The PDK used here is IHP SG13G2 with a modified .lib file: the timing, capacitance and power values were changed, while the .lef, .gds and wire RC files are unchanged. All results below are for the modified .lib, and differ from what the original PDK gives.

`config.mk`:
```
export PLATFORM = ihp-sg13g2
export DESIGN_NAME = booth_mult_unit
export DESIGN_NICKNAME = d
export VERILOG_FILES = /design/src/rtl/booth_mult_unit.sv
export SDC_FILE = /design/constraint.sdc
export NUM_CORES = 1
export LEC_CHECK = 0
export BUFFER_PORTS_ARGS = -buffer_cell sg13g2_buf_1
export CORE_ASPECT_RATIO = 0.8
export CORE_MARGIN = 20
export CORE_UTILIZATION = 45
export DETAILED_ROUTE_END_ITERATION = 10
export LIB_FILES = /design/modified/sg13g2_stdcell_typ_1p20V_25C.lib
export PLACE_DENSITY = 0.77
export SYNTH_ARGS = -nofsm -noshare
export SYNTH_HDL_FRONTEND = slang
export SYNTH_SLANG_ARGS = --single-unit
```
`constraint.sdc`:
```
create_clock -name clk -period 2.25 [get_ports clk]
set_input_delay 0.1125 -clock clk [delete_from_list [all_inputs] [get_ports clk]]
set_output_delay 0.1125 -clock clk [all_outputs]
set_load 0.02 [all_outputs]
```
`src/rtl/booth_mult_unit.sv`:
```
// booth_mult_unit
//   Sequential radix-2 Booth multiplier for the EX stage. It captures two
//   signed operands on start, runs WIDTH Booth steps, then presents the
//   2*WIDTH-bit product for one DONE cycle. During that cycle it strobes the
//   low word back to the register file. The strobe is suppressed when the
//   destination is register 0.
//
// Ports
//   clk, rst_n        clock, asynchronous active-low reset
//   start             multiply request, sampled only in IDLE
//   Operand_A/B       signed multiplicand / multiplier, captured with start
//   Dest_Reg          write-back register index, captured with start
//   busy              high in RUN and DONE (pipeline stall)
//   done              one-cycle result-valid pulse
//   Product_Hi/Lo     product words, held until overwritten
//   RegWrite          register-file write strobe (DONE, Dest_Reg != 0)
//   Write_Reg         captured Dest_Reg
//   Write_Data        equals Product_Lo
module booth_mult_unit #(
    parameter int WIDTH = 32
) (
    input  logic             clk,
    input  logic             rst_n,
    input  logic             start,
    input  logic [WIDTH-1:0] Operand_A,
    input  logic [WIDTH-1:0] Operand_B,
    input  logic [4:0]       Dest_Reg,
    output logic             busy,
    output logic             done,
    output logic [WIDTH-1:0] Product_Hi,
    output logic [WIDTH-1:0] Product_Lo,
    output logic             RegWrite,
    output logic [4:0]       Write_Reg,
    output logic [WIDTH-1:0] Write_Data
);

    localparam int CW = $clog2(WIDTH + 1);

    typedef enum logic [1:0] {IDLE, RUN, DONE} state_t;

    state_t           state_q, state_d;
    logic [WIDTH:0]   m_q;      // sign-extended multiplicand
    logic [WIDTH:0]   a_q;      // accumulator, one guard bit so -2^(W-1) works
    logic [WIDTH-1:0] q_q;
    logic             qm1_q;
    logic [CW-1:0]    cnt_q;
    logic [WIDTH:0]   sum;
    logic             last_step;
    logic             busy_d, done_d, rw_d;

    assign last_step  = (cnt_q == CW'(WIDTH - 1));
    assign Write_Data = Product_Lo;

    // Booth recode of {Q[0], Q_-1}
    always_comb begin
        sum = a_q;
        case ({q_q[0], qm1_q})
            2'b01:   sum = a_q + m_q;
            2'b10:   sum = a_q - m_q;
            default: sum = a_q;
        endcase
    end

    always_comb begin
        state_d = state_q;
        case (state_q)
            IDLE:    if (start) state_d = RUN;
            RUN:     if (last_step) state_d = DONE;
            DONE:    state_d = IDLE;
            default: state_d = IDLE;
        endcase
        // outputs are registered from the next state so nothing is combinational
        busy_d = (state_d != IDLE);
        done_d = (state_d == DONE);
        rw_d   = (state_d == DONE) && (Write_Reg != 5'd0);
    end

    always_ff @(posedge clk or negedge rst_n) begin
        if (!rst_n) begin
            state_q  <= IDLE;
            busy     <= 1'b0;
            done     <= 1'b0;
            RegWrite <= 1'b0;
        end else begin
            state_q  <= state_d;
            busy     <= busy_d;
            done     <= done_d;
            RegWrite <= rw_d;
        end
    end

    always_ff @(posedge clk or negedge rst_n) begin
        if (!rst_n) begin
            m_q        <= '0;
            a_q        <= '0;
            q_q        <= '0;
            qm1_q      <= 1'b0;
            cnt_q      <= '0;
            Write_Reg  <= '0;
            Product_Hi <= '0;
            Product_Lo <= '0;
        end else begin
            case (state_q)
                IDLE: begin
                    if (start) begin
                        m_q       <= {Operand_A[WIDTH-1], Operand_A};
                        a_q       <= '0;
                        q_q       <= Operand_B;
                        qm1_q     <= 1'b0;
                        cnt_q     <= '0;
                        Write_Reg <= Dest_Reg;
                    end
                end
                RUN: begin
                    // arithmetic shift of {A,Q,Q_-1}, replicating A's sign
                    a_q   <= {sum[WIDTH], sum[WIDTH:1]};
                    q_q   <= {sum[0], q_q[WIDTH-1:1]};
                    qm1_q <= q_q[0];
                    cnt_q <= cnt_q + CW'(1);
                    if (last_step) begin
                        Product_Hi <= sum[WIDTH:1];
                        Product_Lo <= {sum[0], q_q[WIDTH-1:1]};
                    end
                end
                default: ;
            endcase
        end
    end

endmodule

```
`ihp-sg13g2_excerpts/config.mk`:
```
# From ihp-sg13g2/config.mk (excerpt)
# The design's config.mk overrides what is set with ?=.
export DONT_USE_CELLS += \
sg13g2_lgcp_1 \
sg13g2_sighold \
sg13g2_slgcp_1 \
sg13g2_dfrbp_2
export CORE_MARGIN ?= 17.5
export PLACE_DENSITY ?= 0.65
export MIN_ROUTING_LAYER    ?= Metal2
export MAX_ROUTING_LAYER    ?= Metal5
```
`ihp-sg13g2_excerpts/tech.lef`:
```
# From ihp-sg13g2/lef/sg13g2_tech.lef (excerpt)
LAYER Metal2
  TYPE ROUTING ;
  DIRECTION VERTICAL ;
  PITCH 0.48 ;
  WIDTH 0.20 ;
END Metal2
LAYER Metal3
  TYPE ROUTING ;
  DIRECTION HORIZONTAL ;
  PITCH 0.42 ;
  WIDTH 0.20 ;
END Metal3
LAYER Metal4
  TYPE ROUTING ;
  DIRECTION VERTICAL ;
  PITCH 0.48 ;
  WIDTH 0.20 ;
END Metal4
LAYER Metal5
  TYPE ROUTING ;
  DIRECTION HORIZONTAL ;
  PITCH 0.42 ;
  WIDTH 0.20 ;
END Metal5
# From ihp-sg13g2/lef/sg13g2_stdcell.lef (excerpt)
SITE CoreSite
  CLASS CORE ;
  SIZE 0.48 BY 3.78 ;
END CoreSite
```
`ihp-sg13g2_excerpts/setRC.tcl`:
```
# From ihp-sg13g2/setRC.tcl (excerpt)
# Resistance in kohm and capacitance in pF, per um of wire. Final timing uses extracted values instead.
set_layer_rc -layer Metal2 -resistance 2.53519E-03 -capacitance 1.69121E-04
set_layer_rc -layer Metal3 -resistance 1.54329E-03 -capacitance 1.82832E-04
set_layer_rc -layer Metal4 -resistance 6.31424E-04 -capacitance 1.66454E-04
set_layer_rc -layer Metal5 -resistance 6.84051E-04 -capacitance 8.57431E-05
set_wire_rc -signal -resistance 2.07259E-03 -capacitance 1.73072E-04
set_wire_rc -clock -resistance 2.48603E-03 -capacitance 1.44812E-04
```
`ihp-sg13g2_excerpts/modified/cells.lib`:
```
/* modified .lib: these are not the original PDK's values */
/* An excerpt, not the whole library; the values are the modified ones that the flow read. Cells:
   for some kinds of gate, the type with the most instances after synthesis (run 1). Some cells of
   the worst setup path after synthesis (run 1) are included. Some of that path's arcs have their
   delay table, with only the index points near the path's slews and loads. Of an arc's conditions,
   only those that set its delay on the path are kept. The other tables are samples, cut to their
   first index points. Everything else is left out. */
/* /design/modified/sg13g2_stdcell_typ_1p20V_25C.lib (modified) */
library (sg13g2_stdcell_typ_1p20V_25C) {
  delay_model : table_lookup;
  capacitive_load_unit (1,pf);
  leakage_power_unit : "1pW";
  time_unit : "1ns";
  voltage_unit : "1V";
  nom_voltage : 1.2;
  power_lut_template (POWER_7x7ds1) {
    variable_1 : input_transition_time;
    variable_2 : total_output_net_capacitance;
  }
  lu_table_template (TIMING_DELAY_7x7ds1) {
    variable_1 : input_net_transition;
    variable_2 : total_output_net_capacitance;
  }
  power_lut_template (passive_POWER_7x1ds1) {
    variable_1 : input_transition_time;
  }
  cell (sg13g2_a21oi_1) {
    area : 9.072;
    cell_leakage_power : 80.1339;
    pin (Y) {
      direction : "output";
      function : "!((A1*A2)+B1)";
      timing () {
        related_pin : "B1";
        timing_sense : negative_unate;
        timing_type : combinational;
        when : "(A1 * !A2)";
        cell_fall (TIMING_DELAY_7x7ds1) {
          index_1 ("0.0186, 0.0966");
          index_2 ("0.001, 0.0234");
          values ( \
            "0.0142471, 0.047586", \
            "0.028191, 0.0771347" \
          );
        }
      }
    }
    pin (A1) {
      direction : "input";
      capacitance : 0.00310434;
      rise_capacitance : 0.0030755;
      fall_capacitance : 0.00313318;
    }
    pin (A2) {
      direction : "input";
      capacitance : 0.00314097;
      rise_capacitance : 0.00318869;
      fall_capacitance : 0.00309325;
    }
    pin (B1) {
      direction : "input";
      capacitance : 0.00296464;
      rise_capacitance : 0.00303726;
      fall_capacitance : 0.00289202;
    }
  }
  cell (sg13g2_and2_1) {
    area : 9.072;
    cell_leakage_power : 59.1723;
    pin (X) {
      direction : "output";
      function : "(A*B)";
      timing () {
        related_pin : "A";
        timing_sense : positive_unate;
        timing_type : combinational;
        cell_rise (TIMING_DELAY_7x7ds1) {
          index_1 ("0.0966, 0.174, 0.3294");
          index_2 ("0.001, 0.0234, 0.039");
          values ( \
            "0.103412, 0.176657, 0.222466", \
            "0.125592, 0.199705, 0.24575", \
            "0.156939, 0.234115, 0.279904" \
          );
        }
      }
    }
    pin (A) {
      direction : "input";
      capacitance : 0.00259341;
      rise_capacitance : 0.00259526;
      fall_capacitance : 0.00259155;
    }
    pin (B) {
      direction : "input";
      capacitance : 0.00258684;
      rise_capacitance : 0.00264129;
      fall_capacitance : 0.00253239;
    }
  }
  cell (sg13g2_buf_1) {
    area : 7.2576;
    cell_leakage_power : 57.3648;
    pin (X) {
      direction : "output";
      function : "A";
    }
    pin (A) {
      direction : "input";
      capacitance : 0.00210495;
      rise_capacitance : 0.00213224;
      fall_capacitance : 0.00207767;
    }
  }
  cell (sg13g2_buf_2) {
    area : 9.072;
    pin (X) {
      direction : "output";
      function : "A";
      timing () {
        related_pin : "A";
        timing_sense : positive_unate;
        timing_type : combinational;
        cell_fall (TIMING_DELAY_7x7ds1) {
          index_1 ("0.0186, 0.0966");
          index_2 ("0.001, 0.0468");
          values ( \
            "0.0378496, 0.0759922", \
            "0.0603438, 0.0992924" \
          );
        }
      }
    }
    pin (A) {
      direction : "input";
      capacitance : 0.00243591;
      rise_capacitance : 0.00247659;
      fall_capacitance : 0.00239523;
    }
  }
  cell (sg13g2_dfrbpq_1) {
    area : 48.9888;
    cell_leakage_power : 219.522;
    pin (Q) {
      direction : "output";
      function : "IQ";
      timing () {
        related_pin : "CLK";
        timing_sense : non_unate;
        timing_type : rising_edge;
        cell_fall (TIMING_DELAY_7x7ds1) {
          index_1 ("0.0186, 0.0966");
          index_2 ("0.001, 0.0234, 0.039");
          values ( \
            "0.145028, 0.196571, 0.229107", \
            "0.18038, 0.232042, 0.264707" \
          );
        }
      }
    }
    pin (CLK) {
      direction : "input";
      capacitance : 0.0026035;
      rise_capacitance : 0.00279119;
      fall_capacitance : 0.00238453;
      internal_power () {
        rise_power (passive_POWER_7x1ds1) {
          index_1 ("0.0186, 0.0966, 0.174");
          values ( \
            "0.0190005, 0.0183361, 0.0183815" \
          );
        }
      }
    }
    pin (D) {
      direction : "input";
      capacitance : 0.00133444;
      rise_capacitance : 0.00132496;
      fall_capacitance : 0.00134394;
    }
    pin (RESET_B) {
      direction : "input";
      capacitance : 0.00478146;
      rise_capacitance : 0.00479079;
      fall_capacitance : 0.00477368;
    }
    ff (IQ,IQN) {
      clear : "RESET_B'";
      clocked_on : "CLK";
      next_state : "D";
    }
  }
  cell (sg13g2_inv_1) {
    area : 5.4432;
    cell_leakage_power : 30.8716;
    pin (Y) {
      direction : "output";
      function : "!(A)";
      timing () {
        related_pin : "A";
        timing_sense : negative_unate;
        timing_type : combinational;
        cell_rise (TIMING_DELAY_7x7ds1) {
          index_1 ("0.0186, 0.0966, 0.174");
          index_2 ("0.001, 0.0234, 0.039");
          values ( \
            "0.0187139, 0.0772562, 0.116605", \
            "0.0362484, 0.115915, 0.156831", \
            "0.045008, 0.146537, 0.192226" \
          );
        }
      }
    }
    pin (A) {
      direction : "input";
      capacitance : 0.00226529;
      rise_capacitance : 0.00230617;
      fall_capacitance : 0.00222441;
    }
  }
  cell (sg13g2_mux2_1) {
    area : 18.144;
    cell_leakage_power : 162.584;
    pin (X) {
      direction : "output";
      function : "(!S*A0)+(S*A1)";
      timing () {
        related_pin : "A1";
        timing_sense : positive_unate;
        timing_type : combinational;
        cell_fall (TIMING_DELAY_7x7ds1) {
          index_1 ("0.0186, 0.0966");
          index_2 ("0.001, 0.0234");
          values ( \
            "0.0717752, 0.127108", \
            "0.0952195, 0.151283" \
          );
        }
      }
    }
    pin (A0) {
      direction : "input";
      capacitance : 0.00297519;
      rise_capacitance : 0.00302062;
      fall_capacitance : 0.00292975;
    }
    pin (A1) {
      direction : "input";
      capacitance : 0.00308653;
      rise_capacitance : 0.00313178;
      fall_capacitance : 0.00304128;
    }
    pin (S) {
      direction : "input";
      capacitance : 0.00540383;
      rise_capacitance : 0.00545335;
      fall_capacitance : 0.00535431;
    }
  }
  cell (sg13g2_nand2_1) {
    area : 7.2576;
    cell_leakage_power : 50.3723;
    pin (Y) {
      direction : "output";
      function : "!(A*B)";
    }
    pin (A) {
      direction : "input";
      capacitance : 0.00337654;
      rise_capacitance : 0.00342534;
      fall_capacitance : 0.00332774;
    }
    pin (B) {
      direction : "input";
      capacitance : 0.0034844;
      rise_capacitance : 0.00362236;
      fall_capacitance : 0.00334643;
    }
  }
  cell (sg13g2_nand4_1) {
    area : 10.8864;
    pin (Y) {
      direction : "output";
      function : "!(A*B*C*D)";
      timing () {
        related_pin : "B";
        timing_sense : negative_unate;
        timing_type : combinational;
        cell_fall (TIMING_DELAY_7x7ds1) {
          index_1 ("0.0186, 0.0966");
          index_2 ("0.001, 0.0234, 0.039");
          values ( \
            "0.0434462, 0.152011, 0.226635", \
            "0.0592337, 0.171547, 0.246537" \
          );
        }
      }
    }
    pin (A) {
      direction : "input";
      capacitance : 0.00335911;
      rise_capacitance : 0.00339589;
      fall_capacitance : 0.00332231;
    }
    pin (B) {
      direction : "input";
      capacitance : 0.0035221;
      rise_capacitance : 0.00363517;
      fall_capacitance : 0.00340902;
    }
    pin (C) {
      direction : "input";
      capacitance : 0.00354401;
      rise_capacitance : 0.00367195;
      fall_capacitance : 0.00341607;
    }
    pin (D) {
      direction : "input";
      capacitance : 0.00350923;
      rise_capacitance : 0.00365189;
      fall_capacitance : 0.00336658;
    }
  }
  cell (sg13g2_nor2_1) {
    area : 7.2576;
    cell_leakage_power : 53.071;
    pin (Y) {
      direction : "output";
      function : "!(A+B)";
    }
    pin (A) {
      direction : "input";
      capacitance : 0.00246295;
      rise_capacitance : 0.00243987;
      fall_capacitance : 0.00248604;
    }
    pin (B) {
      direction : "input";
      capacitance : 0.00236444;
      rise_capacitance : 0.00242414;
      fall_capacitance : 0.00230473;
    }
  }
  cell (sg13g2_nor4_1) {
    area : 10.8864;
    pin (Y) {
      direction : "output";
      function : "!(A+B+C+D)";
      timing () {
        related_pin : "D";
        timing_sense : negative_unate;
        timing_type : combinational;
        cell_rise (TIMING_DELAY_7x7ds1) {
          index_1 ("0.0186, 0.0966, 0.174");
          index_2 ("0.001, 0.0234, 0.039");
          values ( \
            "0.0570259, 0.272547, 0.419274", \
            "0.0765923, 0.292928, 0.44034", \
            "0.0917896, 0.31461, 0.461897" \
          );
        }
      }
    }
    pin (A) {
      direction : "input";
      capacitance : 0.00241927;
      rise_capacitance : 0.00239144;
      fall_capacitance : 0.00244708;
    }
    pin (B) {
      direction : "input";
      capacitance : 0.00243243;
      rise_capacitance : 0.00242503;
      fall_capacitance : 0.00243982;
    }
    pin (C) {
      direction : "input";
      capacitance : 0.00240759;
      rise_capacitance : 0.0024188;
      fall_capacitance : 0.00239637;
    }
    pin (D) {
      direction : "input";
      capacitance : 0.0022944;
      rise_capacitance : 0.00236881;
      fall_capacitance : 0.00221999;
    }
  }
  cell (sg13g2_o21ai_1) {
    area : 9.072;
    cell_leakage_power : 89.9144;
    pin (Y) {
      direction : "output";
      function : "!((A1+A2)*B1)";
      timing () {
        related_pin : "A2";
        timing_sense : negative_unate;
        timing_type : combinational;
        cell_fall (TIMING_DELAY_7x7ds1) {
          index_1 ("0.0186, 0.0966, 0.174");
          index_2 ("0.001, 0.0234, 0.039");
          values ( \
            "0.0326376, 0.110949, 0.164224", \
            "0.0519294, 0.140055, 0.194018", \
            "0.0624752, 0.164051, 0.220572" \
          );
        }
      }
      internal_power () {
        related_pin : "B1";
        rise_power (POWER_7x7ds1) {
          index_1 ("0.0186, 0.0966");
          index_2 ("0.001, 0.0234");
          values ( \
            "0.00233029, 0.00303695", \
            "0.00211926, 0.00271218" \
          );
        }
      }
    }
    pin (A1) {
      direction : "input";
      capacitance : 0.00266352;
      rise_capacitance : 0.0027367;
      fall_capacitance : 0.00259035;
    }
    pin (A2) {
      direction : "input";
      capacitance : 0.00263907;
      rise_capacitance : 0.00278676;
      fall_capacitance : 0.00249139;
    }
    pin (B1) {
      direction : "input";
      capacitance : 0.00253561;
      rise_capacitance : 0.0026067;
      fall_capacitance : 0.00246452;
    }
  }
  cell (sg13g2_or3_1) {
    area : 12.7008;
    cell_leakage_power : 57.3038;
    pin (X) {
      direction : "output";
      function : "(A+B+C)";
      timing () {
        related_pin : "A";
        timing_sense : positive_unate;
        timing_type : combinational;
        cell_rise (TIMING_DELAY_7x7ds1) {
          index_1 ("0.0186, 0.0966");
          index_2 ("0.001, 0.0234");
          values ( \
            "0.0393794, 0.0806402", \
            "0.0643196, 0.105821" \
          );
        }
      }
    }
    pin (A) {
      direction : "input";
      capacitance : 0.00212727;
      rise_capacitance : 0.00213594;
      fall_capacitance : 0.0021186;
    }
    pin (B) {
      direction : "input";
      capacitance : 0.00207266;
      rise_capacitance : 0.00210279;
      fall_capacitance : 0.00204252;
    }
    pin (C) {
      direction : "input";
      capacitance : 0.00197053;
      rise_capacitance : 0.0020495;
      fall_capacitance : 0.00189156;
    }
  }
  cell (sg13g2_xnor2_1) {
    area : 14.5152;
    cell_leakage_power : 109.07;
    pin (Y) {
      direction : "output";
      function : "!(A^B)";
      internal_power () {
        related_pin : "B";
        rise_power (POWER_7x7ds1) {
          index_1 ("0.0186, 0.0966");
          index_2 ("0.001, 0.0234, 0.039");
          values ( \
            "0.0108183, 0.0107734, 0.0105279", \
            "0.0103598, 0.0105742, 0.0105221" \
          );
        }
      }
    }
    pin (A) {
      direction : "input";
      capacitance : 0.00590288;
      rise_capacitance : 0.00593773;
      fall_capacitance : 0.00586803;
    }
    pin (B) {
      direction : "input";
      capacitance : 0.00534273;
      rise_capacitance : 0.00536509;
      fall_capacitance : 0.00532036;
    }
  }
  cell (sg13g2_xor2_1) {
    area : 14.5152;
    pin (X) {
      direction : "output";
      function : "(A^B)";
      timing () {
        related_pin : "B";
        timing_sense : positive_unate;
        timing_type : combinational;
        when : "!A";
        cell_rise (TIMING_DELAY_7x7ds1) {
          index_1 ("0.0186, 0.0966, 0.174");
          index_2 ("0.001, 0.0234, 0.039");
          values ( \
            "0.0583899, 0.158611, 0.227929", \
            "0.0828173, 0.184732, 0.254638", \
            "0.099425, 0.201399, 0.271296" \
          );
        }
      }
    }
    pin (A) {
      direction : "input";
      capacitance : 0.00603253;
      rise_capacitance : 0.00610433;
      fall_capacitance : 0.00596072;
    }
    pin (B) {
      direction : "input";
      capacitance : 0.00539239;
      rise_capacitance : 0.00547761;
      fall_capacitance : 0.00530717;
    }
  }
}
```
(results with the modified .lib)
### After elaboration in Yosys (flattened, before gate mapping)

Index checks and enable logic that the tools add are counted.
Widths: inputs -> output; s select.

* $add $sub $neg: 3
* equal/unequal tests: 6
* mux-type cells: 12
* reductions and logical operators: 8

Operators with widths (number)
* $pmux 33 s2: 2
* $pmux 32 s2: 1
* $add 33x33->33: 1
* $mux 33: 1
* $sub 33x33->33: 1
* $mux 32: 1
* $pmux 6 s2: 1
* $add 6x1->6 const B: 1
* $eq 6x5->1 const B: 1
* $mux 6: 1
* $reduce_and 2->1: 3
* $reduce_bool 5->1: 1
* $eq 2x1->1 const B: 2
* $eq 2x2->1 const B: 2
* $mux 2: 2
* $pmux 2 s2: 1
* $reduce_bool 2->1: 2
* $logic_not 2->1: 1
* $ne 2x2->1 const B: 1
* $pmux 1 s2: 1
* $logic_and 1x1->1: 1
* $mux 1: 1

* bits in registers: 178
* input port bits: 72
* output and inout port bits: 104
* word-level logic and storage cells: 41

### Depth between registers and ports, before layout

Gate-level depths: netlist (run 1).

* depth after elaboration: 5
* depth in mapped cells: 24
* depth with buffers taken out: 18

### Worst setup path after synthesis (run 1)

OpenSTA, ideal clock, no wires.

* kind: flip-flop to flip-flop
* start: register m_q[4]
* end: register Product_Hi[31]
* setup time: 112 ps
* data arrival time: 1943 ps
* data required time: 2138 ps
* setup slack: 195 ps
* stages on the path, launching flop included: 22
* path buffers: 3
* clock period less this slack: 2055 ps
* path through: dfrbpq_1 > buf_2 > nor4_2 > and4_1 > buf_4 > nand4_1 > o21ai_1 > xor2_1 > xnor2_1 > nor4_1 > and2_1 > a221oi_1 > a221oi_1 > nor3_2 > o21ai_1 > and3_1 > buf_2 > and3_1 > o21ai_1 > a221oi_1 > a21oi_1 > mux2_1

* word-level cells in the longest chain between the ends: 2
* elaborated cells between the ends (all ways): 3
* those cells by class: add/sub (2); mux (1)

RTL lines
* from (decl): RTL line 42 `logic [WIDTH:0] m_q;`
* from (signal assigned): RTL line 106 `m_q <= {Operand_A[WIDTH-1], Operand_A};`
* $sub 33x33->33 or $add 33x33->33 (tied branches): RTL line 59, 58
* $pmux 33 s2 (*): RTL line 57 `case ({q_q[0], qm1_q})`
* to (signal assigned): RTL line 121 `Product_Hi <= sum[WIDTH:1];`
* to (decl): RTL line 30 `output logic [WIDTH-1:0] Product_Hi,`

Mark *: on every way between the ends. The rest lies on a longest branch, timed or not.
A chain may end at the register's enable or synchronous reset.

### Worst setup path after layout (run 1)

* start: register m_q[5]
* end: register Product_Hi[28]

Same word-level chain as after synthesis.

### Use of the excerpt's cells after synthesis (run 1)

Instances and area
* dfrbpq_1: number 176, total area 8622.0 um^2
* o21ai_1: number 171, total area 1551.3 um^2
* nand2_1: number 149, total area 1081.4 um^2
* buf_1: number 138, total area 1001.5 um^2
* nor2_1: number 124, total area 899.9 um^2
* a21oi_1: number 95, total area 861.8 um^2
* xnor2_1: number 81, total area 1175.7 um^2
* inv_1: number 63, total area 342.9 um^2
* mux2_1: number 57, total area 1034.2 um^2
* and2_1: number 54, total area 489.9 um^2
* buf_2: number 26, total area 235.9 um^2
* xor2_1: number 23, total area 333.8 um^2
* nand4_1: number 19, total area 206.8 um^2
* or3_1: number 10, total area 127.0 um^2
* nor4_1: number 7, total area 76.2 um^2
* other types (20): number 252, total area 2930.9 um^2
* all cells: number 1445, total area 20971.5 um^2

### Worst setup path after synthesis (run 1), arc by arc

OpenSTA, ideal clock, no wires.

* kind: flip-flop to flip-flop
* launch clock arrival: 0.0000 ns

Arc by arc
* dfrbpq_1: pins CLK->Q, edges rise->fall, input transition 0.0000 ns, output load 0.0024 pF, arc delay 0.1398 ns, arrival at the output 0.1398 ns
* buf_2: pins A->X, edges fall->fall, input transition 0.0174 ns, output load 0.0211 pF, arc delay 0.0543 ns, arrival at the output 0.1941 ns
* nor4_2: pins A->Y, edges fall->rise, input transition 0.0278 ns, output load 0.0063 pF, arc delay 0.1166 ns, arrival at the output 0.3107 ns
* and4_1: pins D->X, edges rise->rise, input transition 0.0928 ns, output load 0.0036 pF, arc delay 0.1847 ns, arrival at the output 0.4954 ns
* buf_4: pins A->X, edges rise->rise, input transition 0.0435 ns, output load 0.0266 pF, arc delay 0.0652 ns, arrival at the output 0.5606 ns
* nand4_1: pins B->Y, edges rise->fall, input transition 0.0274 ns, output load 0.0081 pF, arc delay 0.0798 ns, arrival at the output 0.6404 ns
* o21ai_1: pins A2->Y, edges fall->rise, input transition 0.0787 ns, output load 0.0055 pF, arc delay 0.0944 ns, arrival at the output 0.7347 ns
* xor2_1: pins B->X, edges rise->rise, input transition 0.0811 ns, output load 0.0169 pF, arc delay 0.1499 ns, arrival at the output 0.8846 ns
* xnor2_1: pins B->Y, edges rise->fall, input transition 0.1300 ns, output load 0.0022 pF, arc delay 0.0628 ns, arrival at the output 0.9474 ns
* nor4_1: pins D->Y, edges fall->rise, input transition 0.0303 ns, output load 0.0056 pF, arc delay 0.1045 ns, arrival at the output 1.0518 ns
* and2_1: pins A->X, edges rise->rise, input transition 0.1251 ns, output load 0.0032 pF, arc delay 0.1187 ns, arrival at the output 1.1705 ns
* a221oi_1: pins B2->Y, edges rise->fall, input transition 0.0323 ns, output load 0.0029 pF, arc delay 0.0404 ns, arrival at the output 1.2110 ns
* a221oi_1: pins C1->Y, edges fall->rise, input transition 0.0528 ns, output load 0.0046 pF, arc delay 0.0643 ns, arrival at the output 1.2753 ns
* nor3_2: pins A->Y, edges rise->fall, input transition 0.0817 ns, output load 0.0103 pF, arc delay 0.0518 ns, arrival at the output 1.3270 ns
* o21ai_1: pins A2->Y, edges fall->rise, input transition 0.0346 ns, output load 0.0026 pF, arc delay 0.0630 ns, arrival at the output 1.3901 ns
* and3_1: pins B->X, edges rise->rise, input transition 0.0540 ns, output load 0.0025 pF, arc delay 0.1239 ns, arrival at the output 1.5140 ns
* buf_2: pins A->X, edges rise->rise, input transition 0.0324 ns, output load 0.0174 pF, arc delay 0.0545 ns, arrival at the output 1.5685 ns
* and3_1: pins C->X, edges rise->rise, input transition 0.0294 ns, output load 0.0028 pF, arc delay 0.1186 ns, arrival at the output 1.6871 ns
* o21ai_1: pins A2->Y, edges rise->fall, input transition 0.0336 ns, output load 0.0030 pF, arc delay 0.0437 ns, arrival at the output 1.7308 ns
* a221oi_1: pins A2->Y, edges fall->rise, input transition 0.0355 ns, output load 0.0054 pF, arc delay 0.1055 ns, arrival at the output 1.8363 ns
* a21oi_1: pins B1->Y, edges rise->fall, input transition 0.0878 ns, output load 0.0030 pF, arc delay 0.0309 ns, arrival at the output 1.8672 ns
* mux2_1: pins A1->X, edges fall->fall, input transition 0.0282 ns, output load 0.0013 pF, arc delay 0.0755 ns, arrival at the output 1.9427 ns

* data arrival time: 1.9427 ns
* data required time: 2.1382 ns
* setup slack: 0.1954 ns

(results with the modified .lib)
==> metrics.md, run 1 <==
| Metric | Value |
|---|---|
| Die Width | approximately 280 um |
| Metal4 routed WL | roughly 2200 um |
| Worst EP required | ~2.3 ns |
| All-Layer GR Usage | a little under a tenth |
| Metal2 Usage GRT | between 20% and 30% |
| Metal2 wire length | 24580 um |
| Post-DP HPWL | between 30000 and 40000 um |
| DRC Markers | 0 |
| Buf+Inv Stages, Crit Path | 4 |
| CP max-delay cell | and4_1 |
| Status | complete, but fails checks |
| Layout Skew | around 0.0075 ns |
| Cells after Synth | between 1000 and 1500 |
| Register area | about 8600 sq um |
| Routed length on Metal3 | roughly 22000 um |
| Post-Syn Nets | between 1500 and 2000 |
| Post-layout util | a little over half |
| Well Taps | 0 |
| Setup TNS Final | 0 ns |
| Failing checks | max-fanout violations |
| CP Class | reg -> reg |
| CTS Sinks | approximately 180 |
| DRT iter0 DRCs | approximately 690 |
| Worst hold path depth | 3 |
| Clk pin slew, worst setup/hold paths | ~0.02 ns |
| Worst R2R Setup Slack | 0.002 ns |
| Placed inst area | around 22000 sq um |
| FF-to-FF path depth | 22 |
| Final min period | about 2.2 ns |
| Drt pass-1 iters | 5 |
| Area of the multi-input gates | between 10000 and 15000 sq um |
| CORE AREA | 45540 sq um |
| Area Overhead vs Synth | 16.37% |
| Slew Viols, Final | 0 |
| Area contributors post-synth | dfrbpq_1, o21ai_1, xnor2_1 |
| Post-place setup slack | -0.1116 ns |
| Crit. End Element | flip-flop |
| GPL Wtd Cong | approximately 0.56 |
| Metal4 GRT Util | less than 1% |
| PwrDens | about 1100 nW/um^2 |
| Worst hold path type | in -> reg |
| H-tree depth | 5 |
| Max-cap violations | 0 |
| CTS tree | built |
| Cell family with most CP delay | simple AND/OR/NAND/NOR gates |
| Hold Fails Final Rpt | 0 |
| Yosys reg bits | ~180 |
| Final antenna-violating net count | 0 |
| Most common cell after layout, fill and taps aside | buf_1 |
| Row count | 50 |
| Startpoint Class | flip-flop |
| Fin crit share | 99.92% |
| Wire per inst | roughly 28 um |
| Layout Nets | 1798 |
| Initial core utilization | between 40% and 50% |
| Placed insts | approximately 1600 |
| Grt Metal3 use | between 10% and 20% |
| Pins over their fanout limit | 1 |
| Area of the die | between 60000 and 70000 sq um |
| Post-Layout Cell Count | roughly 1700 |
| Largest net degree at the start of global routing | 17 |
| Num ports | around 180 |
| GRT busiest layer | Metal2 |
| Fmax | 444.8 MHz |
| Initial antenna violation count | 0 |
| Mapped Area | approximately 21000 sq um |
| Slew at the pin with the worst max-slew slack | around 0.28 ns |
| RSZ-0062 raised after global routing | yes |
| Filler cells | about 2600 |
| Yosys warns | 1 |
| Vias per cell | approximately 6.4 |
| Crit-path max FO | 5 |
| Sequential share of the synthesized area | 41.11% |
| Maximum vdd drop | around 42 mV |
| Setup WS post-layout | ~0.0017 ns |
| Share of cells above drive strength 1 | between 6 and 7% |
| Vias in the first global route | ~11000 |
| Yosys top cell area share | between 40% and 50% |
| Global route overflow | 0 |
| First-pass GRT wire length | approximately 75000 um |
| Cell taking the most area after synthesis | dfrbpq_1 |
| Final setup vio count | 0 |
| Max incr delay on CP | roughly 0.25 ns |
| Post-synthesis area per instance | approximately 15 sq um |
| Die Height | approximately 230 um |
| CP arrival | 2.34 ns |
| CTS max path bufs | 3 |
| Rel. slew slack | ~89% |
| Critical path depth in cells | 22 |
| WL final | ~49000 um |
| Unique masters post-synth | 35 |
| Num CTS Buffers | 49 |
| Most frequent cells in the layout | buf_1, dfrbpq_1, o21ai_1 |
| Diode count | 0 |
| CTS root buffer | buf_8 |
| Post-route cell area | between 20000 and 25000 sq um |
| Number of port buffers | between 150 and 200 |
| Worst-path cell chain | nor4_2 -> and4_1 -> buf_2 -> buf_8 -> buf_2 -> nand2b_2 -> a221oi_1 -> a21o_1 -> a21oi_1 -> o21ai_1 -> and4_1 -> nor3_1 -> o21ai_1 -> buf_2 -> nor3_2 -> or4_1 -> and3_1 -> nor4_2 -> or3_1 -> a21oi_1 -> xnor2_1 -> o21ai_1 |
| Skew-Pair Late Insertion Delay | 0.21 ns |
| DR vias | ~11000 |
| LEAKAGE | 758.6 nW |
## registers in the layout (all words and copies together) (netlist names)
signal	cells
Product_Hi	32
Product_Lo	32
RegWrite	1
Write_Reg	5
a_q	32
busy	1
cnt_q	6
done	1
m_q	32
q_q	32
qm1_q	1
state_q	1
## layer usage
layer	up-vias	part of all wire (%)
Metal3	396	45
Metal4	2	4.4
Metal2	5186	50
Metal5	-	0.051
Metal1	5612	-
## worst paths after layout
check / to / startpoint
max reg2reg: Product_Hi[28]$_DFFE_PN0P_ / m_q[5]$_DFFE_PN0P_
min reg2reg: Product_Hi[25]$_DFFE_PN0P_ / Product_Hi[25]$_DFFE_PN0P_
min in group asynchronous: Product_Hi[27]$_DFFE_PN0P_ / rst_n
max in group asynchronous: a_q[4]$_DFFE_PN0P_ / rst_n
min: m_q[10]$_DFFE_PN0P_ / Operand_A[10]
max: Product_Hi[28]$_DFFE_PN0P_ / m_q[5]$_DFFE_PN0P_
## synth_stat cells
cell type and number:
nor3_2 2, nand2b_1 20, or3_1 10, nor3_1 40
nand2_1 149, a21o_1 30, or4_1 7, nor4_1 7
mux2_1 57, and2_1 54, buf_1 138, nand3b_1 7
buf_4 7, buf_2 26, o21ai_1 171, a22oi_1 30
nand4_1 19, xnor2_1 81, nor2_2 1, a21oi_1 95
nor2_1 124, nand2b_2 1, a21oi_2 2, inv_1 63
and3_1 8, dfrbpq_1 176, buf_8 1, nand3_1 27
nor2b_1 11, nor2b_2 1, a221oi_1 40, or2_1 7
xor2_1 23, nor4_2 4, and4_1 6
## worst reg2reg max path: cells and delay by family, from the launching register on
kind / cells / stage delay (ns)
flops: 1 / 0.17
compound gates: 7 / 0.61
xor+xnor: 1 / 0.08
simple gates: 10 / 1.05
buf+inv: 4 / 0.24
## where the power goes
part / switching (mW) / internal (mW)
registers: 0.843 / 10.8
clock network: 1.02 / 3.96
logic: 5.48 / 5.93
## layout make-up
cell class                      instances  share of cell area, %
Sequential cell                       176                  35.36
Timing Repair Buffer                  402                  12.52
Multi-Input combinational cell       1034                  43.95
Clock buffer                           65                  6.758
Inverter                               63                  1.413
## stage by stage
step           hold WS (ns)  total power, mW
2_1_floorplan        0.1857            20.11
3_3_place_gp         0.2243            22.15
3_5_place_dp         0.2276            22.44
4_1_cts            0.002473            27.52
5_1_grt            0.009513            29.25
6_report            0.01933            28.02
## kinds of logic after synthesis
kind of cell	count (synthesis)	synth area share, %
flops	176	41.11
buf+inv	235	8.133
compound gates	368	17.78
simple gates	505	20.84
xor+xnor	104	7.198
mux	57	4.931
## repair_timing
| action | 4_1_cts | 5_1_grt |
|---|---|---|
| hold buffers | 2 | 3 |
| setup buffers | 4 | 31 |
| pin swaps | 3 | 32 |
| gates resized for setup | 2 | 28 |
| endpoints found under the setup margin | 8 | 12 |
| hold endpoints to repair | 2 | 3 |
(Power assumes the default switching activity.)
==> inputs of run 2 (changes only) <==
Settings changed: SETUP_SLACK_MARGIN set to 0.05.
(results with the modified .lib)
==> run 2 against run 1 <==
The flow still finishes with violations (max-fanout violations). Via count rose by 1.2%. Setup slack better by 0.0027 ns. Fmax grew 0.12%. Final area fell by 0.19%. Critical path type unchanged. Largest cell class unchanged.
==> metrics.md, run 2 (synthesis results as in run 1) <==
| Metric | Value |
|---|---|
| DRC Markers | 0 (unchanged) |
| Share of cells above drive strength 1 | 6.257% (-0.0072 points) |
| Slew at the pin with the worst max-slew slack | 0.2773 ns (+0.0001662 ns) |
| Reg2reg end | Product_Hi[31]$_DFFE_PN0P_ |
| Post-place setup slack | -0.1116 ns (unchanged) |
| Worst hold path depth | 3 (unchanged) |
| Largest net degree at the start of global routing | 17 (unchanged) |
| Final min period | 2.246 ns (-0.002704 ns) |
| CP Class | reg -> reg |
| Die Height | 233.1 um (unchanged) |
| Vias per cell | 6.502 (+1.0%) |
| Final setup vio count | 0 (unchanged) |
| Startpoint Class | flip-flop |
| FF-to-FF path depth | 21 (-4.5%) |
| WL final | 48950 um (+0.28%) |
| Wire per inst | 28.10 um (+0.17%) |
| DRT iter0 DRCs | 635 (-8.2%) |
| Layout Nets | 1800 (+0.11%) |
| Drt pass-1 iters | 6 (+1) |
| Area Overhead vs Synth | 16.15% |
| Maximum vdd drop | 41.95 mV (about the same) |
| GPL Wtd Cong | 0.5573 (unchanged) |
| Initial antenna violation count | 0 (unchanged) |
| DR vias | 11326 (+1.2%) |
| Slew Viols, Final | 0 (unchanged) |
| Vias in the first global route | 11172 (+0.30%) |
| Hold Crit Start | Operand_A[10] |
| Layout Skew | 0.007490 ns (+0.00002107 ns) |
| Post-DP HPWL | 38290 um (unchanged) |
| Diode count | 0 (unchanged) |
| Fmax | 445.3 MHz (+0.12%) |
| Setup TNS Final | 0 ns (unchanged) |
| All-Layer GR Usage | 9.540% (+0.030 points) |
| Setup WS post-layout | 0.004399 ns (+0.002704 ns) |
| PwrDens | 1152 nW/um^2 (+0.37%) |
| CTS tree | built |
| Well Taps | 0 (unchanged) |
| Worst reg2reg startpoint | m_q[5]$_DFFE_PN0P_ |
| Die Width | 281.4 um (unchanged) |
| RSZ-0062 raised after global routing | yes |
| H-tree depth | 5 (unchanged) |
| Pins over their fanout limit | 1 (unchanged) |
| Fin crit share | 99.80% (-0.12 points) |
| CTS max path bufs | 3 (unchanged) |
| Num CTS Buffers | 49 (unchanged) |
| LEAKAGE | 757.8 nW (-0.11%) |
| Most frequent cells in the layout | buf_1, dfrbpq_1, o21ai_1 |
| Final antenna-violating net count | 0 (unchanged) |
| Crit-path max FO | 3 (-2) |
| Rel. slew slack | 88.94% (about the same) |
| Area of the die | 65580 sq um (unchanged) |
| Initial core utilization | 46.05% (unchanged) |
| CTS root buffer | buf_8 |
| Crit. End Element | flip-flop |
| First-pass GRT wire length | 74890 um (+0.34%) |
| Hold Fails Final Rpt | 0 (unchanged) |
| CTS Sinks | 176 (unchanged) |
| CORE AREA | 45540 sq um (unchanged) |
| Total power | 28.07 mW (+0.19%) |
| Worst R2R Setup Slack | 0.004 ns (about the same) |
| Post-layout util | 53.49% (-0.10 points) |
| Most common cell after layout, fill and taps aside | buf_1 |
| Number of port buffers | 175 (unchanged) |
| Hold endpoint | m_q[10]$_DFFE_PN0P_ |
| Worst EP required | 2.35 ns (about the same) |
| Status | complete, but fails checks |
| Max-cap violations | 0 (unchanged) |
| Worst hold path type | in -> reg |
| Row count | 50 (unchanged) |
| Num ports | 176 (unchanged) |
| Failing checks | max-fanout violations |
| Global route overflow | 0 (unchanged) |
| CP arrival | 2.34 ns (about the same) |
| WHS | 0.01860 ns (-0.0007288 ns) |
| Skew-Pair Late Insertion Delay | 0.21 ns (about the same) |
| Clk pin slew, worst setup/hold paths | 0.02 ns (about the same) |
## run 2: timing repair
action / CTS / global route
endpoints found under the hold margin: 2 / 2
setup buffers: 13 / 24
pin swaps: 12 / 27
gates resized for setup: 8 / 19
setup endpoints to repair: 8 / 14
hold buffers: 2 / 2
## run 2: layout make-up
cell class                      count  area, sq um
Sequential cell                   176         8629
Timing Repair Buffer              404         3008
Inverter                           63        344.7
Clock buffer                       65         1649
Fill cell                        2565        21180
Multi-Input combinational cell   1034        10730
## run 2: critical path, cell delays in order (launching register included)
cell	delay (ns)
dfrbpq_2	0.17
nor4_2	0.14
and4_1	0.23
buf_1	0.05
buf_1	0.04
nand4_1	0.07
buf_2	0.06
o21ai_1	0.09
xor2_1	0.12
xnor2_1	0.07
nor4_2	0.12
and2_1	0.12
a221oi_1	0.04
a221oi_1	0.07
nor3_2	0.05
o21ai_1	0.08
and3_1	0.16
and3_1	0.13
o21ai_1	0.06
a221oi_1	0.13
a21oi_1	0.04
mux2_1	0.08
## run 2: through the flow
stage | instances | cell area [sq um]
6_report | 1742 | 24360
5_1_grt | 1742 | 24360
4_1_cts | 1716 | 24070
3_5_place_dp | 1636 | 22260
3_3_place_gp | 1636 | 22260
2_1_floorplan | 1445 | 20970
## run 2: worst max path at each step
stage | from | endpoint | slack [ns] | depth (start not counted)
floorplan | m_q[4]$_DFFE_PN0P_ | Product_Hi[31]$_DFFE_PN0P_ | 0.20 | 21
global placement | m_q[4]$_DFFE_PN0P_ | Product_Hi[28]$_DFFE_PN0P_ | 0.04 | 20
detailed placement | m_q[4]$_DFFE_PN0P_ | Product_Hi[31]$_DFFE_PN0P_ | -0.11 | 20
CTS | m_q[6]$_DFFE_PN0P_ | Product_Hi[28]$_DFFE_PN0P_ | 0.05 | 24
global route | m_q[13]$_DFFE_PN0P_ | Product_Hi[31]$_DFFE_PN0P_ | -0.15 | 21
finish | m_q[5]$_DFFE_PN0P_ | Product_Hi[31]$_DFFE_PN0P_ | 0.004 | 21
## run 2: layer usage
| metal | track usage [%] | wire [um] | vias to the layer above | share of wire (%) |
|---|---|---|---|---|
| Metal2 | 23.32 | 24680 | 5272 | 50 |
| Metal1 | - | - | 5624 | - |
| Metal5 | 0 | 57 | - | 0.12 |
| Metal4 | 0.1392 | 2223 | 8 | 4.5 |
| Metal3 | 15.57 | 21990 | 422 | 45 |
## run 2: report_power, final
part           internal, mW  switching (mW)  total, mW
clock                  3.96            1.02       4.99
sequential             10.8           0.845       11.6
combinational          5.97            5.48       11.5
total                  20.7            7.35       28.1
==> inputs of run 3 (changes only) <==
--- a/config.mk
+++ b/config.mk
@@ -10,4 +10,5 @@
 export CORE_MARGIN = 20
 export CORE_UTILIZATION = 45
+export CTS_CLUSTER_SIZE = 7
 export DETAILED_ROUTE_END_ITERATION = 10
 export LIB_FILES = /design/modified/sg13g2_stdcell_typ_1p20V_25C.lib
==> constraint.sdc (replaced) <==
create_clock -name clk -period 2.25 [get_ports clk]
set_input_delay 0.225 -clock clk [delete_from_list [all_inputs] [get_ports clk]]
set_output_delay 0.225 -clock clk [all_outputs]
set_load 0.02 [all_outputs]
(results with the modified .lib)
==> run 3 against run 2 <==
Final area increased by 1.9%. The flow finishes with violations (max-fanout violations, negative setup slack). Sequential share of layout area down 0.69 points. Worst hold slack improved by 0.10 ns. Largest power group is now combinational logic. Critical path depth rose by 4. Count of clock-buffer cells in the layout did not move. Critical path type unchanged. Die area stayed put.
==> metrics.md, run 3 (synthesis results as in run 1) <==
| Metric | Value |
|---|---|
| CORE AREA | 45540 sq um (unchanged) |
| Slew at the pin with the worst max-slew slack | 0.4198 ns (+0.1425 ns) |
| RSZ-0062 raised after global routing | yes |
| Failing checks | max-fanout violations, negative setup slack |
| Initial antenna violation count | 0 (unchanged) |
| Largest net degree at the start of global routing | 17 (unchanged) |
| Crit. End Element | flip-flop |
| All-Layer GR Usage | 9.492% (-0.048 points) |
| Clk pin slew, worst setup/hold paths | 0.02 ns (about the same) |
| Startpoint Class | flip-flop |
| Wire per inst | 27.63 um (-1.7%) |
| Num CTS Buffers | 49 (unchanged) |
| First-pass GRT wire length | 75070 um (+0.24%) |
| Fin crit share | 100.6% (+0.75 points) |
| Crit-path max FO | 8 (+5) |
| DRT iter0 DRCs | 639 (+0.63%) |
| CTS root buffer | buf_8 |
| Max-cap violations | 0 (unchanged) |
| Row count | 50 (unchanged) |
| Area of the die | 65580 sq um (unchanged) |
| Final min period | 2.263 ns (+0.01698 ns) |
| Number of port buffers | 175 (unchanged) |
| Drt pass-1 iters | 4 (-2) |
| GRT busiest layer | Metal2 |
| CTS max path bufs | 3 (unchanged) |
| Most common cell after layout, fill and taps aside | buf_1 |
| Skew-Pair Late Insertion Delay | 0.21 ns (about the same) |
| WHS | 0.1205 ns (+0.1019 ns) |
| Well Taps | 0 (unchanged) |
| Initial core utilization | 46.05% (unchanged) |
| PwrDens | 1159 nW/um^2 (+0.58%) |
| Die Width | 281.4 um (unchanged) |
| CTS tree | built |
| Pins over their fanout limit | 1 (unchanged) |
| Share of cells above drive strength 1 | 7.904% (+1.6 points) |
| Area Overhead vs Synth | 18.38% |
| CP Class | reg -> reg |
| Grt Metal3 use | 15.59% (about the same) |
| WL final | 49290 um (+0.69%) |
| Fmax | 442.0 MHz (-0.75%) |
| LEAKAGE | 748.4 nW (-1.2%) |
| Most frequent cells in the layout | buf_1, dfrbpq_1, o21ai_1 |
| Setup WS post-layout | -0.01258 ns (-0.01698 ns) |
| Setup TNS Final | -0.01638 ns (-0.01638 ns) |
| DRC Markers | 0 (unchanged) |
| Layout Skew | 0.01139 ns (+0.003902 ns) |
| Post-DP HPWL | 38030 um (-0.67%) |
| Max incr delay on CP | 0.17 ns (-0.06 ns) |
| DR vias | 11372 (+0.41%) |
| Maximum vdd drop | 14.43 mV (-66%) |
| Global route overflow | 0 (unchanged) |
| Metal4 GRT Util | 0.2519% (+0.11 points) |
| Vias in the first global route | 11400 (+2.0%) |
| Slew Viols, Final | 0 (unchanged) |
| CTS Sinks | 176 (unchanged) |
| Die Height | 233.1 um (unchanged) |
| CP arrival | 2.36 ns (+0.02 ns) |
| Final antenna-violating net count | 0 (unchanged) |
| Worst EP required | 2.34 ns (about the same) |
| H-tree depth | 5 (unchanged) |
| GPL Wtd Cong | 0.5654 (+1.5%) |
| Status | complete, but fails checks |
| Vias per cell | 6.374 (-2.0%) |
| CP max-delay cell | dfrbpq_2 |
| Hold Fails Final Rpt | 0 (unchanged) |
| Metal2 Usage GRT | 22.97% (-0.34 points) |
| Final setup vio count | 2 (+2) |
| Layout Nets | 1842 (+2.3%) |
| Rel. slew slack | 83.26% (-5.7 points) |
| Worst hold path type | in -> reg |
| Num ports | 176 (unchanged) |
| Diode count | 0 (unchanged) |
run 3: timing repair:
item | 4_1_cts | 5_1_grt
endpoints found under the hold margin | 0 | 0
hold buffers | 0 | 0
setup buffers | 29 | 52
gates cloned | 0 | 0
pin swaps | 16 | 54
gates resized for setup | 12 | 43
endpoints found under the setup margin | 8 | 20
run 3: cell type report:
type                    instances  area [sq um]
fillers                      2530         20720
multi-input cells            1034         10800
flip-flops and latches        176          8624
repair buffers                446          3413
clock buffers                  65          1649
inverters                      63         344.7
run 3: per-stage QoR:
stage | instances | util, % | cell area [sq um] | total power, mW | worst slack [ns]
after floorplan | 1445 | - | 20970 | 20.11 | 0.1954
final | 1784 | 54.51 | 24830 | 28.78 | -0.01258
after CTS | 1732 | 53.15 | 24200 | 27.76 | 0.04106
after detailed placement | 1638 | 48.93 | 22280 | 22.45 | -0.09863
after global routing | 1784 | 54.51 | 24830 | 30.03 | -0.1833
after global placement | 1638 | 48.93 | 22280 | 22.16 | 0.02690
run 3: path summary, 6_finish.rpt:
check                                              to  slack, ns  cells after the start                  startpoint
max reg2reg                Product_Hi[31]$_DFFE_PN0P_      -0.01                     25          m_q[0]$_DFFE_PN0P_
min                                m_q[9]$_DFFE_PN0P_       0.12                      3                Operand_A[9]
min reg2reg                Product_Hi[16]$_DFFE_PN0P_       0.24                      2  Product_Hi[16]$_DFFE_PN0P_
max in group asynchronous   Product_Hi[9]$_DFFE_PN0P_       1.44                      5                       rst_n
max                        Product_Hi[31]$_DFFE_PN0P_      -0.01                     25          m_q[0]$_DFFE_PN0P_
min in group asynchronous   Product_Lo[4]$_DFFE_PN0P_       0.27                      1                       rst_n
run 3: worst max-delay path, delay by kind of cell, from the launching register on:
| kind | cells | cell delay (ns) |
|---|---|---|
| buffers and inverters | 8 | 0.48 |
| AOI/OAI and AO/OA | 9 | 0.68 |
| and+or+nand+nor | 6 | 0.65 |
| DFF | 1 | 0.17 |
| muxes | 1 | 0.09 |
| xor gates and xnor gates | 1 | 0.09 |
run 3: report_power, final:
group | total, mW | internal [mW] | switching, mW
Sequential | 11.6 | 10.8 | 0.825
Clock | 4.98 | 3.96 | 1.01
Combinational | 12.2 | 6.51 | 5.68
run 3: metal layers:
layer | wire length [um] | up-vias
Metal1 | - | 5695
Metal2 | 25120 | 5269
Metal3 | 22130 | 397
Metal4 | 1979 | 11
Metal5 | 59 | -
